This design was run with modified .lib files in place of the original ASAP7 PDK's. Gate delays, capacitances and power were changed (see the excerpt below), so these are not the results of the original ASAP7. The PDK's .lef, .gds and wire RC files are unchanged.

[src/rtl/ladner_fischer_pkg.sv]
// Shared sizing helpers for the pipelined Ladner-Fischer adder/subtractor.
// Everything here is a constant function, evaluated during elaboration.
package ladner_fischer_pkg;

  function automatic int lf_levels(input int width);
    return $clog2(width);
  endfunction

  function automatic int lf_groups(input int width, input int lps);
    return (lf_levels(width) + lps - 1) / lps;
  endfunction

  function automatic int lf_latency(input int width, input int lps);
    return 1 + lf_groups(width, lps);
  endfunction

  function automatic bit lf_params_ok(input int width, input int lps);
    return (width >= 4) && ((width & (width - 1)) == 0) &&
           (lps >= 1) && (lps <= lf_levels(width));
  endfunction

  // Returns the low-side partner of bit pos at prefix level lvl, or -1 for pass-through.
  // Level 1 pairs each odd bit with its even neighbour; later levels run a
  // doubling-fan-out tree over the odd bits only.
  function automatic int lf_partner(input int pos, input int lvl);
    int m;
    int s;
    if (pos % 2 == 0) return -1;
    if (lvl == 1) return pos - 1;
    s = lvl - 2;
    m = pos >> 1;
    if (((m >> s) & 1) == 0) return -1;
    return 2 * (((m >> s) << s) - 1) + 1;
  endfunction

endpackage

[src/rtl/lf_prefix_cell.sv]
// Black prefix cell: merges a high-side (g,p) group with the adjacent low-side group.
module lf_prefix_cell (
  input  logic g_hi,
  input  logic p_hi,
  input  logic g_lo,
  input  logic p_lo,
  output logic g,
  output logic p
);

  assign g = g_hi | (p_hi & g_lo);
  assign p = p_hi & p_lo;

endmodule

[src/rtl/ladner_fischer_pipe.sv]
// Pipelined Ladner-Fischer adder/subtractor with valid/ready on both sides.
// LPS prefix levels per register stage; the even-bit fix-up runs in the final stage.
module ladner_fischer_pipe
  import ladner_fischer_pkg::*;
#(
  parameter int WIDTH = 16,
  parameter int LPS   = 1
) (
  input  logic             clk,
  input  logic             rst,
  input  logic             in_valid,
  output logic             in_ready,
  input  logic [WIDTH-1:0] a,
  input  logic [WIDTH-1:0] b,
  input  logic             cin,
  input  logic             sub,
  output logic             out_valid,
  input  logic             out_ready,
  output logic [WIDTH-1:0] sum,
  output logic             cout,
  output logic             ovf
);

  localparam int L    = lf_levels(WIDTH);
  localparam int G    = lf_groups(WIDTH, LPS);
  localparam int LAST = G - 1;

  if (!lf_params_ok(WIDTH, LPS)) begin : g_param_check
    $error("ladner_fischer_pipe: WIDTH must be a power of two >= 4, LPS in 1..log2(WIDTH)");
  end

  logic             stall;
  logic [WIDTH-1:0] b_eff;
  logic [WIDTH-1:0] g_in;
  logic [WIDTH-1:0] p_in;
  logic             c0_in;
  logic [WIDTH-1:0] fin_g;
  logic [WIDTH-1:0] fin_p;
  logic [WIDTH:0]   carry;
  logic             unused_top_p;

  assign stall    = out_valid & ~out_ready;
  assign in_ready = ~stall;

  // Carry-in is folded into bit 0's generate so the tree never sees it separately.
  always_comb begin
    b_eff   = sub ? ~b : b;
    c0_in   = sub | cin;
    p_in    = a ^ b_eff;
    g_in    = a & b_eff;
    g_in[0] = g_in[0] | (p_in[0] & c0_in);
  end

  for (genvar j = 0; j < G; j++) begin : g_stage
    logic [WIDTH-1:0] nx_g, nx_pg, nx_p;
    logic             nx_c0, nx_v;
    logic [WIDTH-1:0] q_g, q_pg, q_p;
    logic             q_c0, q_v;

    if (j == 0) begin : g_src_in
      assign nx_g  = g_in;
      assign nx_pg = p_in;
      assign nx_p  = p_in;
      assign nx_c0 = c0_in;
      assign nx_v  = in_valid;
    end else begin : g_src_lvl
      assign nx_g  = g_lvl[j*LPS].go;
      assign nx_pg = g_lvl[j*LPS].po;
      assign nx_p  = g_stage[j-1].q_p;
      assign nx_c0 = g_stage[j-1].q_c0;
      assign nx_v  = g_stage[j-1].q_v;
    end

    always_ff @(posedge clk or posedge rst) begin
      if (rst) begin
        q_v  <= 1'b0;
        q_g  <= '0;
        q_pg <= '0;
        q_p  <= '0;
        q_c0 <= 1'b0;
      end else if (!stall) begin
        q_v  <= nx_v;
        q_g  <= nx_g;
        q_pg <= nx_pg;
        q_p  <= nx_p;
        q_c0 <= nx_c0;
      end
    end
  end

  for (genvar k = 1; k <= L; k++) begin : g_lvl
    logic [WIDTH-1:0] gi, pi, go, po;

    if ((k - 1) % LPS == 0) begin : g_from_reg
      assign gi = g_stage[(k-1)/LPS].q_g;
      assign pi = g_stage[(k-1)/LPS].q_pg;
    end else begin : g_from_lvl
      assign gi = g_lvl[k-1].go;
      assign pi = g_lvl[k-1].po;
    end

    for (genvar i = 0; i < WIDTH; i++) begin : g_bit
      if (lf_partner(i, k) >= 0) begin : g_cell
        lf_prefix_cell u_cell (
          .g_hi (gi[i]),
          .p_hi (pi[i]),
          .g_lo (gi[lf_partner(i, k)]),
          .p_lo (pi[lf_partner(i, k)]),
          .g    (go[i]),
          .p    (po[i])
        );
      end else begin : g_pass
        assign go[i] = gi[i];
        assign po[i] = pi[i];
      end
    end
  end

  assign fin_g        = g_lvl[L].go;
  assign fin_p        = g_stage[LAST].q_p;
  assign unused_top_p = ^g_lvl[L].po;
  assign carry[0]     = g_stage[LAST].q_c0;

  // Odd bits already hold full prefixes; even bits borrow their odd neighbour below.
  for (genvar i = 0; i < WIDTH; i++) begin : g_carry
    if (i % 2 == 1 || i == 0) begin : g_direct
      assign carry[i+1] = fin_g[i];
    end else begin : g_fixup
      assign carry[i+1] = fin_g[i] | (fin_p[i] & fin_g[i-1]);
    end
  end

  always_ff @(posedge clk or posedge rst) begin
    if (rst) begin
      out_valid <= 1'b0;
      sum       <= '0;
      cout      <= 1'b0;
      ovf       <= 1'b0;
    end else if (!stall) begin
      out_valid <= g_stage[LAST].q_v;
      sum       <= fin_p ^ carry[WIDTH-1:0];
      cout      <= carry[WIDTH];
      ovf       <= carry[WIDTH] ^ carry[WIDTH-1];
    end
  end

endmodule

[config.mk]
export PLATFORM = asap7
export DESIGN_NAME = ladner_fischer_pipe
export DESIGN_NICKNAME = d
export VERILOG_FILES = /design/src/rtl/ladner_fischer_pkg.sv /design/src/rtl/lf_prefix_cell.sv /design/src/rtl/ladner_fischer_pipe.sv
export SDC_FILE = /design/constraint.sdc
export NUM_CORES = 1
export LEC_CHECK = 0
export BUFFER_PORTS_ARGS = -buffer_cell BUFx2_ASAP7_75t_R
export CORE_AREA = 0.8 0.8 13.5 16.2
export CORNER = TC
export DETAILED_ROUTE_END_ITERATION = 8
export DIE_AREA = 0 0 14.3 17
export PLACE_DENSITY = 0.86
export SLEW_MARGIN = 10
export SYNTH_ARGS = -nofsm -noshare
export SYNTH_HDL_FRONTEND = slang
export SYNTH_SLANG_ARGS = --single-unit
export TC_NLDM_LIB_FILES = /design/modified/asap7sc7p5t_AO_RVT_TT_nldm_211120.lib /design/modified/asap7sc7p5t_INVBUF_RVT_TT_nldm_220122.lib /design/modified/asap7sc7p5t_OA_RVT_TT_nldm_211120.lib /design/modified/asap7sc7p5t_SIMPLE_RVT_TT_nldm_211120.lib /design/modified/asap7sc7p5t_SEQ_RVT_TT_nldm_220123.lib
[constraint.sdc]
# times in ps, capacitances in fF
create_clock -name clk -period 670 [get_ports clk]
set_clock_uncertainty 5 [all_clocks]
set_input_delay 134 -clock clk [delete_from_list [all_inputs] [get_ports clk]]
set_output_delay 134 -clock clk [all_outputs]
set_load 2 [all_outputs]
[asap7_excerpts/config.mk]
# Some lines of asap7/config.mk
# The design's config.mk overrides what is set with ?=.
export DONT_USE_CELLS          = *x1p*_ASAP7* *xp*_ASAP7*
export DONT_USE_CELLS          += SDF* ICG*
export IO_PLACER_H             ?= M4
export IO_PLACER_V             ?= M5
export MIN_ROUTING_LAYER       ?= M2
export MIN_CLK_ROUTING_LAYER   ?= M4
export MAX_ROUTING_LAYER       ?= M7
[asap7_excerpts/tech.lef]
# Some lines of asap7/lef/asap7_tech_1x_201209.lef
LAYER M1
  TYPE ROUTING ;
  DIRECTION VERTICAL ;
  PITCH 0.036 ;
  WIDTH 0.018 ;
END M1
LAYER M2
  TYPE ROUTING ;
  DIRECTION HORIZONTAL ;
  WIDTH 0.018 ;
  PITCH 0.045 0.036 ;
END M2
LAYER M3
  TYPE ROUTING ;
  DIRECTION VERTICAL ;
  PITCH 0.036 ;
  WIDTH 0.018 ;
END M3
LAYER M4
  TYPE ROUTING ;
  DIRECTION HORIZONTAL ;
  PITCH 0.048 ;
  WIDTH 0.024 ;
END M4
LAYER M5
  TYPE ROUTING ;
  DIRECTION VERTICAL ;
  PITCH 0.048 ;
  WIDTH 0.024 ;
END M5
LAYER M6
  TYPE ROUTING ;
  DIRECTION HORIZONTAL ;
  PITCH 0.064 ;
  WIDTH 0.032 ;
END M6
LAYER M7
  TYPE ROUTING ;
  DIRECTION VERTICAL ;
  PITCH 0.064 ;
  WIDTH 0.032 ;
  TYPE ROUTING ;
  DIRECTION VERTICAL ;
END M7
# Some lines of asap7/lef/asap7sc7p5t_28_R_1x_220121a.lef
SITE asap7sc7p5t
  CLASS CORE ;
  SIZE 0.054 BY 0.270 ;
END asap7sc7p5t
[asap7_excerpts/setRC.tcl]
# Some lines of asap7/setRC.tcl
# kohm/um and fF/um, for estimates until the routed wires are extracted.
set_layer_rc -layer M2 -resistance 4.62311E-02 -capacitance 1.84542E-01
set_layer_rc -layer M3 -resistance 3.63251E-02 -capacitance 1.53955E-01
set_layer_rc -layer M4 -resistance 2.03083E-02 -capacitance 1.89434E-01
set_layer_rc -layer M5 -resistance 1.93005E-02 -capacitance 1.71593E-01
set_layer_rc -layer M6 -resistance 1.18619E-02 -capacitance 1.76146E-01
set_layer_rc -layer M7 -resistance 1.25311E-02 -capacitance 1.47030E-01
set_wire_rc -signal -resistance 3.23151E-02 -capacitance 1.73323E-01
set_wire_rc -clock -resistance 5.13971E-02 -capacitance 1.44549E-01
[asap7_excerpts/modified/cells.lib]
/* modified .lib (not the original values) */
/* Excerpt of the modified library that the flow read. It holds, for a selection of cell families,
   the type with the most instances after synthesis of run 1. Some cells of the worst setup path
   after synthesis of run 1 are included. Some of that path's arcs have their delay table, with only
   the index points near the path's slews and loads. The other tables are samples, cut to their
   first index points. Units and nominal conditions, the same in each file, are given once. Other
   cells, attributes and tables are omitted. */
/* /design/modified/asap7sc7p5t_AO_RVT_TT_nldm_211120.lib (modified) */
library (asap7sc7p5t_AO_RVT_TT_nldm_211120) {
  delay_model : table_lookup;
  capacitive_load_unit (1,ff);
  leakage_power_unit : "1pW";
  time_unit : "1ps";
  voltage_unit : "1V";
  input_threshold_pct_fall : 50;
  input_threshold_pct_rise : 50;
  nom_voltage : 0.7;
  output_threshold_pct_fall : 50;
  output_threshold_pct_rise : 50;
  slew_lower_threshold_pct_fall : 10;
  slew_lower_threshold_pct_rise : 10;
  slew_upper_threshold_pct_fall : 90;
  slew_upper_threshold_pct_rise : 90;
  lu_table_template (delay_template_7x7_x1) {
    variable_1 : input_net_transition;
    variable_2 : total_output_net_capacitance;
  }
  power_lut_template (power_template_7x7_x1) {
    variable_1 : input_transition_time;
    variable_2 : total_output_net_capacitance;
  }
  cell (AOI21x1_ASAP7_75t_R) {
    area : 0.11664;
    leakage_power () {
      value : 112.994;
    }
    pin (Y) {
      direction : output;
      function : "(!A1 * !B) + (!A2 * !B)";
      timing () {
        related_pin : "A1";
        timing_sense : negative_unate;
        timing_type : combinational;
        cell_rise (delay_template_7x7_x1) {
          index_1 ("5, 10, 20");
          index_2 ("0.36, 0.72");
          values ( \
            "13.6518, 16.2049", \
            "15.7356, 18.2645", \
            "18.8448, 21.8891" \
          );
        }
      }
      internal_power () {
        related_pin : "B";
        when : "(!A1 * !A2)";
        rise_power (power_template_7x7_x1) {
          index_1 ("5, 10");
          index_2 ("0.36, 0.72, 1.44");
          values ( \
            "0.372876, 0.378678, 0.385757", \
            "0.364431, 0.371647, 0.378175" \
          );
        }
      }
    }
    pin (A1) {
      direction : input;
      capacitance : 1.04577;
    }
    pin (A2) {
      direction : input;
      capacitance : 0.905492;
    }
    pin (B) {
      direction : input;
      capacitance : 1.06631;
    }
  }
}
/* /design/modified/asap7sc7p5t_INVBUF_RVT_TT_nldm_220122.lib (modified) */
library (asap7sc7p5t_INVBUF_RVT_TT_nldm_211120) {
  lu_table_template (delay_template_7x7_x1) {
    variable_1 : input_net_transition;
    variable_2 : total_output_net_capacitance;
  }
  cell (BUFx2_ASAP7_75t_R) {
    area : 0.0729;
    leakage_power () {
      value : 155.526;
    }
    pin (Y) {
      direction : output;
      function : "A";
    }
    pin (A) {
      direction : input;
      capacitance : 0.45948;
    }
  }
  cell (BUFx3_ASAP7_75t_R) {
    area : 0.08748;
    pin (Y) {
      direction : output;
      function : "A";
      timing () {
        related_pin : "A";
        timing_sense : positive_unate;
        timing_type : combinational;
        cell_rise (delay_template_7x7_x1) {
          index_1 ("20, 40");
          index_2 ("5.76, 11.52, 23.04");
          values ( \
            "29.3875, 37.8897, 54.6398", \
            "35.2392, 43.8485, 60.5808" \
          );
        }
      }
    }
    pin (A) {
      direction : input;
      capacitance : 0.541447;
    }
  }
  cell (BUFx4f_ASAP7_75t_R) {
    area : 0.11664;
    pin (Y) {
      direction : output;
      function : "A";
      timing () {
        related_pin : "A";
        timing_sense : positive_unate;
        timing_type : combinational;
        cell_rise (delay_template_7x7_x1) {
          index_1 ("20, 40");
          index_2 ("5.76, 11.52");
          values ( \
            "26.9583, 33.5119", \
            "32.6381, 39.2751" \
          );
        }
      }
    }
    pin (A) {
      direction : input;
      capacitance : 0.863603;
    }
  }
  cell (INVx1_ASAP7_75t_R) {
    area : 0.04374;
    leakage_power () {
      value : 41.4386;
    }
    pin (Y) {
      direction : output;
      function : "!A";
    }
    pin (A) {
      direction : input;
      capacitance : 0.402953;
    }
  }
  cell (INVx3_ASAP7_75t_R) {
    area : 0.0729;
    pin (Y) {
      direction : output;
      function : "!A";
      timing () {
        related_pin : "A";
        timing_sense : negative_unate;
        timing_type : combinational;
        cell_rise (delay_template_7x7_x1) {
          index_1 ("20, 40");
          index_2 ("1.44, 2.88, 5.76, 11.52");
          values ( \
            "15.107, 19.5505, 26.4909, 38.2621", \
            "20.1052, 26.4779, 35.9668, 50.0669" \
          );
        }
      }
    }
    pin (A) {
      direction : input;
      capacitance : 1.14846;
    }
  }
}
/* /design/modified/asap7sc7p5t_OA_RVT_TT_nldm_211120.lib (modified) */
library (asap7sc7p5t_OA_RVT_TT_nldm_211120) {
  lu_table_template (delay_template_7x7_x1) {
    variable_1 : input_net_transition;
    variable_2 : total_output_net_capacitance;
  }
  cell (OAI21x1_ASAP7_75t_R) {
    area : 0.11664;
    leakage_power () {
      value : 112.068;
    }
    pin (Y) {
      direction : output;
      function : "(!A1 * !A2) + (!B)";
      timing () {
        related_pin : "A1";
        timing_sense : negative_unate;
        timing_type : combinational;
        cell_rise (delay_template_7x7_x1) {
          index_1 ("5, 10, 20");
          index_2 ("0.72, 1.44");
          values ( \
            "10.125, 12.9178", \
            "11.6116, 14.4325", \
            "14.6953, 17.6625" \
          );
        }
      }
    }
    pin (A1) {
      direction : input;
      capacitance : 0.767556;
    }
    pin (A2) {
      direction : input;
      capacitance : 0.657223;
    }
    pin (B) {
      direction : input;
      capacitance : 0.862976;
    }
  }
}
/* /design/modified/asap7sc7p5t_SIMPLE_RVT_TT_nldm_211120.lib (modified) */
library (asap7sc7p5t_SIMPLE_RVT_TT_nldm_211120) {
  lu_table_template (delay_template_7x7_x1) {
    variable_1 : input_net_transition;
    variable_2 : total_output_net_capacitance;
  }
  power_lut_template (power_template_7x7_x1) {
    variable_1 : input_transition_time;
    variable_2 : total_output_net_capacitance;
  }
  cell (AND2x2_ASAP7_75t_R) {
    area : 0.08748;
    leakage_power () {
      value : 130.314;
    }
    pin (Y) {
      direction : output;
      function : "(A * B)";
      timing () {
        related_pin : "A";
        timing_sense : positive_unate;
        timing_type : combinational;
        cell_rise (delay_template_7x7_x1) {
          index_1 ("5, 10, 20");
          index_2 ("1.44, 2.88, 5.76");
          values ( \
            "29.2362, 34.6273, 43.9939", \
            "31.0586, 36.4335, 45.8361", \
            "34.5319, 39.8976, 49.2762" \
          );
        }
      }
      internal_power () {
        related_pin : "B";
        rise_power (power_template_7x7_x1) {
          index_1 ("5, 10");
          index_2 ("1.44, 2.88");
          values ( \
            "0.285408, 0.298329", \
            "0.279895, 0.292675" \
          );
        }
      }
    }
    pin (A) {
      direction : input;
      capacitance : 0.454326;
    }
    pin (B) {
      direction : input;
      capacitance : 0.494743;
    }
  }
  cell (NAND2x1_ASAP7_75t_R) {
    area : 0.08748;
    leakage_power () {
      value : 129.554;
    }
    pin (Y) {
      direction : output;
      function : "(!A) + (!B)";
      timing () {
        related_pin : "A";
        timing_sense : negative_unate;
        timing_type : combinational;
        cell_rise (delay_template_7x7_x1) {
          index_1 ("5, 10, 20");
          index_2 ("0.72, 1.44, 2.88");
          values ( \
            "13.8015, 17.7439, 25.4333", \
            "16.083, 20.1548, 27.8185", \
            "20.9484, 24.9435, 32.7022" \
          );
        }
      }
    }
    pin (A) {
      direction : input;
      capacitance : 0.653521;
    }
    pin (B) {
      direction : input;
      capacitance : 0.653618;
    }
  }
  cell (NOR2x1_ASAP7_75t_R) {
    area : 0.08748;
    leakage_power () {
      value : 95.1928;
    }
    pin (Y) {
      direction : output;
      function : "(!A * !B)";
    }
    pin (A) {
      direction : input;
      capacitance : 0.921251;
    }
    pin (B) {
      direction : input;
      capacitance : 0.935806;
    }
  }
  cell (NOR2x2_ASAP7_75t_R) {
    area : 0.1458;
    pin (Y) {
      direction : output;
      function : "(!A * !B)";
      timing () {
        related_pin : "B";
        timing_sense : negative_unate;
        timing_type : combinational;
        cell_fall (delay_template_7x7_x1) {
          index_1 ("5, 10");
          index_2 ("1.44, 2.88, 5.76");
          values ( \
            "12.2772, 16.2271, 24.0193", \
            "14.862, 18.84, 26.7306" \
          );
        }
      }
    }
    pin (A) {
      direction : input;
      capacitance : 1.77633;
    }
    pin (B) {
      direction : input;
      capacitance : 1.88676;
    }
  }
  cell (OR3x1_ASAP7_75t_R) {
    area : 0.08748;
    leakage_power () {
      value : 152.131;
    }
    pin (Y) {
      direction : output;
      function : "(A) + (B) + (C)";
      timing () {
        related_pin : "A";
        timing_sense : positive_unate;
        timing_type : combinational;
        cell_rise (delay_template_7x7_x1) {
          index_1 ("5, 10");
          index_2 ("0.72, 1.44, 2.88");
          values ( \
            "19.824, 24.3838, 33.0492", \
            "22.3208, 26.872, 35.5511" \
          );
        }
      }
    }
    pin (A) {
      direction : input;
      capacitance : 0.419971;
    }
    pin (B) {
      direction : input;
      capacitance : 0.392674;
    }
    pin (C) {
      direction : input;
      capacitance : 0.392877;
    }
  }
  cell (TIEHIx1_ASAP7_75t_R) {
    area : 0.04374;
    leakage_power () {
      value : 0.990821;
    }
    pin (H) {
      direction : output;
      function : "1";
    }
  }
  cell (XNOR2x1_ASAP7_75t_R) {
    area : 0.17496;
    leakage_power () {
      value : 185.878;
    }
    pin (Y) {
      direction : output;
      function : "(A * B) + (!A * !B)";
      timing () {
        related_pin : "A";
        timing_sense : positive_unate;
        timing_type : combinational;
        when : "B";
        cell_rise (delay_template_7x7_x1) {
          index_1 ("5, 10, 20");
          index_2 ("0.72, 1.44");
          values ( \
            "30.6871, 34.1465", \
            "32.9725, 36.2797", \
            "37.9562, 41.2469" \
          );
        }
      }
    }
    pin (A) {
      direction : input;
      capacitance : 1.18526;
    }
    pin (B) {
      direction : input;
      capacitance : 1.18275;
    }
  }
}
/* /design/modified/asap7sc7p5t_SEQ_RVT_TT_nldm_220123.lib (modified) */
library (asap7sc7p5t_SEQ_RVT_TT_nldm_220123) {
  lu_table_template (delay_template_7x7) {
    variable_1 : input_net_transition;
    variable_2 : total_output_net_capacitance;
  }
  power_lut_template (passive_power_template_7x1) {
    variable_1 : input_transition_time;
  }
  cell (DFFASRHQNx1_ASAP7_75t_R) {
    area : 0.37908;
    leakage_power () {
      value : 256.814;
    }
    pin (QN) {
      direction : output;
      function : "IQN";
      timing () {
        related_pin : "CLK";
        timing_sense : non_unate;
        timing_type : rising_edge;
        cell_rise (delay_template_7x7) {
          index_1 ("5, 10");
          index_2 ("0.72, 1.44, 2.88");
          values ( \
            "75.3904, 83.0147, 95.5524", \
            "77.9257, 85.5475, 98.0937" \
          );
        }
      }
    }
    pin (CLK) {
      direction : input;
      capacitance : 0.324029;
      internal_power () {
        when : "(!D * !RESETN * !SETN * !QN)";
        rise_power (passive_power_template_7x1) {
          index_1 ("5, 10, 20");
          values ( \
            "0.424552, 0.419932, 0.412173" \
          );
        }
      }
    }
    pin (D) {
      direction : input;
      capacitance : 0.393175;
    }
    pin (RESETN) {
      direction : input;
      capacitance : 0.517853;
    }
    pin (SETN) {
      direction : input;
      capacitance : 0.755615;
    }
    ff (IQN,IQNN) {
      clear : "!SETN";
      clocked_on : "CLK";
      next_state : "!D";
      preset : "!RESETN";
    }
  }
}
(results with the modified .lib)
Use of the excerpt's cells after synthesis of run 1 --
Cells by type:
- DFFASRHQNx1 | number 172, area 65.202 µm²
- AOI21x1 | number 106, area 12.364 µm²
- AND2x2 | number 106, area 9.273 µm²
- INVx1 | number 36, area 1.575 µm²
- OAI21x1 | number 27, area 3.149 µm²
- OR3x1 | number 27, area 2.362 µm²
- BUFx2 | number 27, area 1.968 µm²
- XNOR2x1 | number 23, area 4.024 µm²
- NOR2x1 | number 21, area 1.837 µm²
- BUFx3 | number 8, area 0.700 µm²
- BUFx4f | number 3, area 0.350 µm²
- NAND2x1 | number 3, area 0.262 µm²
- NOR2x2 | number 1, area 0.146 µm²
- INVx3 | number 1, area 0.073 µm²
- TIEHIx1 | number 1, area 0.044 µm²
- types not in the excerpt (10) | number 97, area 11.591 µm²
- total | number 659, area 114.920 µm²

Worst setup path after synthesis of run 1, arc by arc --
No wires, ideal clock.
Start of the path: path type input to output, arrival at the input port 134.0 ps
Arcs:
- NOR2x2 | arc B->Y, edge in and out rise->fall, input slew 0.0 ps, fanout 2, load 1.69 fF, arc delay 10.4 ps
- INVx3 | arc A->Y, edge in and out fall->rise, input slew 31.9 ps, fanout 10, load 4.93 fF, arc delay 29.7 ps
- BUFx3 | arc A->Y, edge in and out rise->rise, input slew 34.6 ps, fanout 10, load 6.20 fF, arc delay 34.3 ps
- BUFx3 | arc A->Y, edge in and out rise->rise, input slew 24.8 ps, fanout 10, load 9.01 fF, arc delay 35.6 ps
- BUFx4f | arc A->Y, edge in and out rise->rise, input slew 33.3 ps, fanout 10, load 7.92 fF, arc delay 33.2 ps
End of the path: arrival 277.2 ps, required time 531.0 ps, slack 253.8 ps

(results with the modified .lib)
==> impl_metrics.py, run 1 <==
metrics = {
    "clock_tree": {
        "postCtsHoldBufs": 0,
        "cts_root_buf": "BUFx4",
        "ctsResizeCount": 0,
        "cts_setup_buffers": 0,
        "htreeDepth": 4,
        "clk_path_buf_depth": 2,
        "cts_tree": "done",
        "clock_latency_ps": 87,
        "path_clk_slew_ps": 15,
        "numCtsBuffers": 17,
        "cts.sinks": 172,
    },
    "hold_path": {
        "hp-class": "in2async",
    },
    "pwr": {
        "power_frac_comb_pct": 29.6,
        "ir_drop_mv": 2.92,
        "power_leakage_nw": 76.0,
        "power_density_nw_per_um2": 11700,
        "internal_power_mw": 1.21,
        "seq_power_share_pct": 55.0,
        "p_sw_share_pct": 21.3,
        "pwr-share-clk_pct": 15.5,
        "switchingPower_uw": 329,
    },
    "global_route": {
        "grt_pass1_vias": 6097,
        "grt_use_total_pct": 8.80,
        "overflow": 0,
        "grt_max_degree": 154,
        "grt_pass1_wl_mm": 2.83,
    },
    "critical_path": {
        "cp_slowest_cell": "DFFASRHQNx1",
        "reg2reg_to": "g_lvl[4].pi[4]",
        "reg2regPathDepth": 4,
        "path_max_fanout": 53,
        "crit_type": "reg2out",
        "r2r_start": "out_valid",
        "r2r_slack_ps": 209,
        "end_kind": "output pin",
        "start_kind": "flip-flop",
        "cp_cell_sequence": "NOR2x2 > INVx11 > BUFx2",
        "cp.required_ps": 531,
        "slowest_delay_ps": 95,
        "cp.arrival_ps": 354,
    },
    "placement": {
        "dpl_cell_area_sq_um": 127,
        "port_buffers": 57,
        "gp_congestion": 0.532,
        "hpwlAfterDp_mm": 1.10,
    },
    "routing": {
        "num_vias": 6417,
        "route.detailed.wl_per_inst_um": 1.63,
        "drcViolationCount": 0,
        "antenna_left": 0,
        "vias_per_cell": 6.43,
        "dr.pass1.iters": 4,
        "drt_iter0_drc": 168,
        "drt-total-wl_mm": 1.63,
    },
    "synthesis": {
        "syn_area_sq_um": 115,
        "post_synth.cell_area_avg_sq_um": 0.174,
        "yosys_register_bits": 172,
        "yosysWarnings": 1,
        "synthArstFlopShare_pct": 100,
        "syn_inst": 659,
        "seq_area_frac_synth_pct": 56.7,
        "netlist-cell-type-count": 25,
        "ys.flop_type": "DFFASRHQNx1",
    },
    "sta": {
        "slew_headroom_pct": 1.93,
        "timing.final.crit_share_pct": 73.6,
        "rsz0062_at_grt": "no",
        "finalHoldViolations": 0,
        "max_freq_mhz": 2030,
        "setup_violations": 0,
        "drv_slew": 0,
        "finalSetupTns_ps": 0,
        "worst_pin_slew_ps": 314,
        "period_minus_slack_ps": 493,
    },
    "floorplan": {
        "die_w_um": 14.3,
        "rows": 57,
        "initial_core_util_pct": 58.8,
        "pin_count": 58,
        "dieArea_sq_um": 243,
        "design.core.area_sq_um": 195,
        "die_height_um": 17,
    },
    "layout": {
        "num-nets-final": 910,
        "area_growth_syn_to_layout_pct": 15.1,
        "diodes": 0,
        "final_area_sq_um": 132,
        "fillers": 917,
        "drive_gt1_share_pct": 30.0,
    },
    "outcome": {
        "status": "finished, final reports clean",
    },
    "run": {
        "timing.max_cap.violations": 0,
    },
}
how the worst max path moves through the flow:
| stage | from | end |
|---|---|---|
| after CTS | out_valid | in_ready |
| final | out_valid | in_ready |
| after detailed placement | out_ready | sum[5] |
| after floorplan | rst | cout |
| after global placement | out_ready | sum[5] |
| after global routing | out_valid | in_ready |
synthesized netlist by cell type, types with 9 or more instances:
cell / n / share of area [%]
NOR2x1: 21 / 1.6
AND2x2: 106 / 8.1
AO21x1: 28 / 2.1
OR3x1: 27 / 2.1
OA21x2: 14 / 1.2
XNOR2x2: 9 / 1.3
OA211x2: 16 / 1.6
XOR2x2: 16 / 2.2
XNOR2x1: 23 / 3.5
AOI21x1: 106 / 11
OAI21x1: 27 / 2.7
DFFASRHQNx1: 172 / 57
INVx1: 36 / 1.4
BUFx2: 27 / 1.7
worst max-delay path, delay by kind of cell, from the launching register on:
kind	cells	cell delay (ps)
and+or+nand+nor	1	50
buffers and inverters	2	95
DFF	1	95
through the flow:
step	hold slack, ps	util (%)	setup slack, ps	total power [mW]	std cells
finish	55.4	67.7	177	1.54	998
CTS	67.0	67.7	184	1.55	998
global placement	66.7	65.2	233	1.31	967
detailed placement	68.1	65.2	231	1.31	967
floorplan	64.9	-	36.3	1.26	830
global route	64.7	67.7	166	1.58	998
power by group through the flow:
stage / clock network, mW / registers (mW) / logic [mW]
after floorplan: 0 / 0.847 / 0.417
after global placement: 0 / 0.856 / 0.450
after detailed placement: 0 / 0.860 / 0.455
after CTS: 0.240 / 0.849 / 0.457
after global routing: 0.248 / 0.857 / 0.478
final: 0.239 / 0.848 / 0.456
flip-flops by register name (all words and copies together) (netlist names):
name	count
g_stage.q_c0	4
g_lvl.pi	41
cout	1
g_stage.q_p	32
fin_p	8
sum	16
g_lvl.gi	64
ovf	1
g_stage.q_v	4
out_valid	1
kinds of logic after synthesis:
group                  after synthesis  share of synthesized area [%]
XOR/XNOR                            48                           6.99
buffers and inverters               79                           4.69
flip-flops                         172                           56.7
AO/OA/AOI/OAI                      201                           19.5
AND/OR/NAND/NOR                    158                           12.1
other                                1                         0.0381
layer usage:
metal / routed length (um) / global-route usage, % / share of wire [%]
M6: 0 / 0 / 0
M3: 845 / 18.0 / 52
M7: 0 / 0 / 0
M2: 640 / 20.7 / 39
M5: 34 / 2.45 / 2.1
M4: 110 / 2.29 / 6.8
cells in the final DEF, fill, tap and decap left out, drive strengths merged:
master     instances
OR3               27
TIEHI            172
OAI21             27
AND2             106
XNOR2             32
NOR2              22
OA211             16
NAND2              3
INV               43
AO221              2
AO21              36
OA21              14
AOI21            106
BUF               90
XOR2              16
DFFASRHQN        172
area by class of cell:
type | count | area, sq um | share of cell area [%]
Inverter | 38 | 1.87 | 1.41
Sequential cell | 172 | 65.2 | 49.3
Tie cell | 172 | 7.52 | 5.69
Clock inverter | 5 | 0.292 | 0.220
Multi-Input combinational cell | 407 | 44.3 | 33.5
Timing Repair Buffer | 64 | 5.06 | 3.82
Clock buffer | 26 | 4.77 | 3.60
Tap cell | 114 | 3.32 | 2.51
No activity file was read; power rests on OpenSTA's default activity.
==> run 2: changes to the inputs <==
ABC_AREA = 1   (was unset)
CORE_AREA = 0.8 0.8 14.1 17   (was 0.8 0.8 13.5 16.2)
DIE_AREA = 0 0 14.9 17.8   (was 0 0 14.3 17)
clock period = 474 ps   (was 670 ps; I/O delays follow)
(results with the modified .lib)
==> impl_metrics.py, run 2 <==
metrics = {
    "outcome": {
        "status": "finished, final reports clean",
    },
    "routing": {
        "route.layer.m2.wl_um": 675,
        "num_vias": 7038,
        "drcViolationCount": 0,
        "wl_m4_um": 126,
        "dr.pass1.iters": 4,
        "drt_iter0_drc": 143,
        "drt-total-wl_mm": 1.75,
        "route.detailed.wl_per_inst_um": 1.55,
        "highest_layer": "M5",
        "antenna_left": 0,
        "dr_wl_m3_um": 908,
        "vias_per_cell": 6.24,
    },
    "critical_path": {
        "cp_slowest_cell": "DFFASRHQNx1",
        "critical_path.top_delay_family": "flip-flops",
        "cp.arrival_ps": 329,
        "crit_type": "reg2out",
        "cp_cell_sequence": "INVx8 > NAND2x2 > BUFx2",
        "start_kind": "flip-flop",
        "cp.required_ps": 374,
        "crit_buf_inv": 2,
        "slowest_delay_ps": 130,
        "path_max_fanout": 8,
        "end_kind": "output pin",
    },
    "layout": {
        "fillers": 1039,
        "drive_gt1_share_pct": 23.4,
        "layout_common_cells": "DFFASRHQNx1, TIEHIx1, NAND2x1",
        "diodes": 0,
        "largest_reg_flops": 64,
        "num-nets-final": 1036,
        "final_area_sq_um": 140,
        "area_growth_syn_to_layout_pct": 9.86,
        "utilization_pct": 66.2,
    },
    "floorplan": {
        "die_height_um": 17.8,
        "design.core.area_sq_um": 212,
        "rows": 59,
        "initial_core_util_pct": 60.2,
        "die_w_um": 14.9,
        "pin_count": 58,
        "dieArea_sq_um": 265,
    },
    "global_route": {
        "overflow": 0,
        "grt_max_degree": 88,
        "grt_pass1_wl_mm": 3.03,
        "grt_pass1_vias": 6553,
        "grt_use_total_pct": 8.54,
    },
    "synthesis": {
        "seq_area_frac_synth_pct": 51.2,
        "syn_inst": 819,
        "yosys-top-cells-area": "DFFASRHQNx1, NAND2x1, OAI21x1",
        "synthArstFlopShare_pct": 100,
        "post-synth-top-count-cell": "DFFASRHQNx1",
        "ys.flop_type": "DFFASRHQNx1",
        "post_synth.cell_area_avg_sq_um": 0.156,
        "synth_top_area_share_pct": 51.2,
        "netlist-cell-type-count": 25,
        "yosysTopAreaCell": "DFFASRHQNx1",
        "yosysWarnings": 1,
        "yosys_register_bits": 172,
        "synth_top_cells_by_count": "DFFASRHQNx1, NAND2x1, INVx1, OAI21x1, NOR2x1",
        "syn_area_sq_um": 127,
    },
    "clock_tree": {
        "path_clk_slew_ps": 15,
        "cts_setup_buffers": 0,
        "cts.sinks": 172,
        "htreeDepth": 4,
        "postCtsHoldBufs": 0,
        "clock_latency_ps": 88,
        "cts_tree": "done",
        "cts_root_buf": "BUFx4",
        "clk_path_buf_depth": 2,
        "ctsResizeCount": 0,
        "numCtsBuffers": 17,
    },
    "hold_path": {
        "hp-class": "in2reg",
    },
    "sta": {
        "worst_pin_slew_ps": 206,
        "worst_slack_ps": 45.0,
        "period_minus_slack_ps": 429,
        "setup_violations": 0,
        "finalSetupTns_ps": 0,
        "slew_headroom_pct": 35.6,
        "finalHoldViolations": 0,
        "max_freq_mhz": 2330,
        "drv_slew": 0,
        "rsz0062_at_grt": "no",
        "timing.final.crit_share_pct": 90.5,
    },
    "pwr": {
        "power_density_nw_per_um2": 16600,
        "ir_drop_mv": 4.91,
        "power_leakage_nw": 80.7,
    },
    "placement": {
        "dpl_cell_area_sq_um": 135,
        "hpwlAfterDp_mm": 1.25,
        "port_buffers": 57,
        "post-place-ws_ps": 64.5,
        "gp_congestion": 0.546,
    },
    "run": {
        "timing.max_cap.violations": 0,
    },
}
[run 2: cell types whose count changed after synthesis, sizes merged, moves of 11 or more]
cell,previous run,this run
XNOR2,32,19
AND2,106,0
OAI22,0,15
OA21,14,41
NAND2,3,137
INV,38,102
OR3,27,16
BUF,41,83
AO21,36,65
OAI21,27,87
OA211,16,0
AOI21,106,0
NOR2,22,56
[run 2: cells by family after synthesis]
family                    synth area share, %
DFF                                      51.2
and+or+nand+nor                          14.7
xor gates and xnor gates                 5.24
other                                  0.0343
AOI/OAI and AO/OA                        18.2
buffers and inverters                    10.7
[run 2: metrics by stage]
stage | hold WS [ps] | cells | power [mW]
floorplan | 65.3 | 990 | 2.04
global placement | 66.1 | 1097 | 2.00
detailed placement | 66.9 | 1097 | 2.01
CTS | 14.6 | 1128 | 2.33
global route | 13.6 | 1128 | 2.39
finish | 16.8 | 1128 | 2.32
[run 2: power by group]
part           leakage, nW  switching [mW]  internal (mW)
Sequential            26.4           0.122           1.10
Combinational         46.8           0.288          0.493
Clock                 7.49           0.122          0.202
[run 2: tightest hold or removal path: stages]
cell	delay [ps]
BUFx2	18
OAI21x1	11
OAI21x1	7
[run 2: area by class of cell]
cell class	count	area [sq um]	area share (%)
tie cells	172	7.52	5.37
clock buffers	21	4.04	2.88
well taps	118	3.44	2.46
clock inverters	10	0.787	0.562
repair buffers	72	5.76	4.11
inverters	102	4.67	3.33
flip-flops and latches	172	65.2	46.6
multi-input cells	461	48.6	34.7
[run 2: final timing paths]
path | from | endpoint | slack [ps] | depth (start not counted)
setup / recovery | out_valid | in_ready | 45 | 3
hold / removal | cin | g_stage[0].q_c0 | 17 | 3
setup reg to reg | out_valid | fin_p[1] | 70 | 5
hold reg to reg | g_stage[0].q_p[14] | g_lvl[2].pi[15] | 64 | 1
max in group asynchronous | rst | g_stage[2].q_p[1] | 293 | 3
min in group asynchronous | rst | cout | 26 | 2
[run 2: routing by layer]
layer / up-vias / global-route usage, %
M7: - / 0
M6: 0 / 0
M5: 0 / 2.60
M4: 41 / 2.07
M3: 347 / 17.3
M2: 3950 / 20.1
M1: 2700 / -
==> run 3: changes to the inputs <==
ABC_AREA = 0   (was 1)
CORE_AREA = 0.8 0.8 13.5 16.2   (was 0.8 0.8 14.1 17)
DIE_AREA = 0 0 14.3 17   (was 0 0 14.9 17.8)
(results with the modified .lib)
==> impl_metrics.py, run 3 (synthesis results as in run 1) <==
metrics = {
    "routing": {
        "route.detailed.wl_per_inst_um": 1.61,
        "vias_per_cell": 6.32,
        "drcViolationCount": 0,
        "antenna_left": 0,
        "drt_iter0_drc": 201,
        "num_vias": 6356,
        "dr.pass1.iters": 4,
        "drt-total-wl_mm": 1.62,
    },
    "clock_tree": {
        "cts_setup_buffers": 0,
        "cts.sinks": 172,
        "ctsResizeCount": 0,
        "clk_path_buf_depth": 2,
        "cts_tree": "done",
        "numCtsBuffers": 17,
        "htreeDepth": 4,
        "path_clk_slew_ps": 17,
        "clock_latency_ps": 88,
        "postCtsHoldBufs": 0,
        "cts_root_buf": "BUFx4",
    },
    "floorplan": {
        "die_w_um": 14.3,
        "dieArea_sq_um": 243,
        "die_height_um": 17,
        "design.core.area_sq_um": 195,
        "initial_core_util_pct": 58.8,
        "rows": 57,
        "pin_count": 58,
    },
    "layout": {
        "fin_cells": 1005,
        "fillers": 918,
        "final_area_sq_um": 133,
        "area_growth_syn_to_layout_pct": 15.7,
        "largest_reg_flops": 64,
        "drive_gt1_share_pct": 30.9,
        "layout_common_cells": "DFFASRHQNx1, TIEHIx1, AND2x2, AOI21x1, BUFx2",
        "utilization_pct": 68.1,
        "seqCellArea_sq_um": 65.2,
        "multi_input_comb_area_sq_um": 44.3,
        "diodes": 0,
        "num-nets-final": 916,
    },
    "placement": {
        "dpl.cell_count": 973,
        "dpl_cell_area_sq_um": 128,
        "hpwlAfterDp_mm": 1.13,
        "post-place-ws_ps": 98.7,
        "port_buffers": 57,
        "gp_congestion": 0.537,
    },
    "critical_path": {
        "critical_path.top_delay_family": "buffers and inverters",
        "r2r_slack_ps": 85,
        "reg2reg_to": "g_stage[2].q_p[7]",
        "end_kind": "output pin",
        "reg2regPathDepth": 5,
        "crit_type": "reg2out",
        "cp.required_ps": 374,
        "r2r_start": "out_valid",
        "cp_cell_sequence": "NOR2x2 > INVx11 > BUFx2",
        "crit_buf_inv": 2,
        "path_max_fanout": 56,
        "start_kind": "flip-flop",
        "cp_slowest_cell": "DFFASRHQNx1",
        "cp.arrival_ps": 348,
        "slowest_delay_ps": 97,
    },
    "global_route": {
        "grt_pass1_wl_mm": 2.85,
        "grt_pass1_vias": 6039,
        "grt_use_total_pct": 8.86,
        "overflow": 0,
        "grt_max_degree": 85,
    },
    "sta": {
        "holdWs_ps": 18.2,
        "slew_headroom_pct": 40.0,
        "period_minus_slack_ps": 448,
        "finalSetupTns_ps": 0,
        "setup_violations": 0,
        "max_freq_mhz": 2230,
        "worst_slack_ps": 26.3,
        "timing.final.crit_share_pct": 94.4,
        "finalHoldViolations": 0,
        "drv_slew": 0,
        "rsz0062_at_grt": "no",
        "worst_pin_slew_ps": 192,
    },
    "pwr": {
        "ir_drop_mv": 4.08,
        "power_mw": 2.17,
        "power_density_nw_per_um2": 16300,
        "power_leakage_nw": 76.7,
    },
    "run": {
        "timing.max_cap.violations": 0,
    },
    "outcome": {
        "status": "finished, final reports clean",
    },
    "hold_path": {
        "hp-class": "in2async",
    },
}
==> run 3: cell count changes in the layout (fill, tap and decap cells not counted), moves of 27 or more <==
cell / before / now
AND2x2: 0 / 106
AO21x2: 52 / 8
AOI21x1: 0 / 106
INVx1: 99 / 35
NAND2x1: 135 / 3
NOR2x1: 55 / 21
OA21x2: 41 / 14
OAI21x1: 87 / 27
==> run 3: cell type report <==
cell class                 count  area share (%)
clock buffer                  20            2.88
clock inverter                12           0.789
inverter                      38            1.41
multi-input combinational    407            33.3
sequential                   172            49.0
tap                          114            2.50
tie                          172            5.66
timing repair buffer          70            4.42
==> run 3: worst max-delay path by stage <==
stage	cells past startpoint	slack, ps	start	end
2_1_floorplan	5	123	out_valid	in_ready
3_3_place_gp	6	99	out_ready	g_lvl[3].pi[4]
3_5_place_dp	6	99	out_ready	g_lvl[1].gi[1]
4_1_cts	3	28	out_valid	in_ready
5_1_grt	3	15	out_valid	in_ready
6_report	3	26	out_valid	in_ready
==> run 3: metal layers <==
metal / share of wire (%) / global-route usage, % / wire, um / vias up
M3: 52 / 17.9 / 849 / 324
M6: 0 / 0 / 0 / 0
M2: 38 / 21.4 / 618 / 3612
M7: 0 / 0 / 0 / -
M1: - / - / - / 2388
M4: 7.7 / 2.28 / 125 / 32
M5: 1.8 / 2.28 / 29 / 0
==> run 3: power breakdown <==
group | internal [mW] | total [mW] | switching, mW
registers | 1.07 | 1.20 | 0.124
logic | 0.423 | 0.647 | 0.224
clock network | 0.199 | 0.324 | 0.125
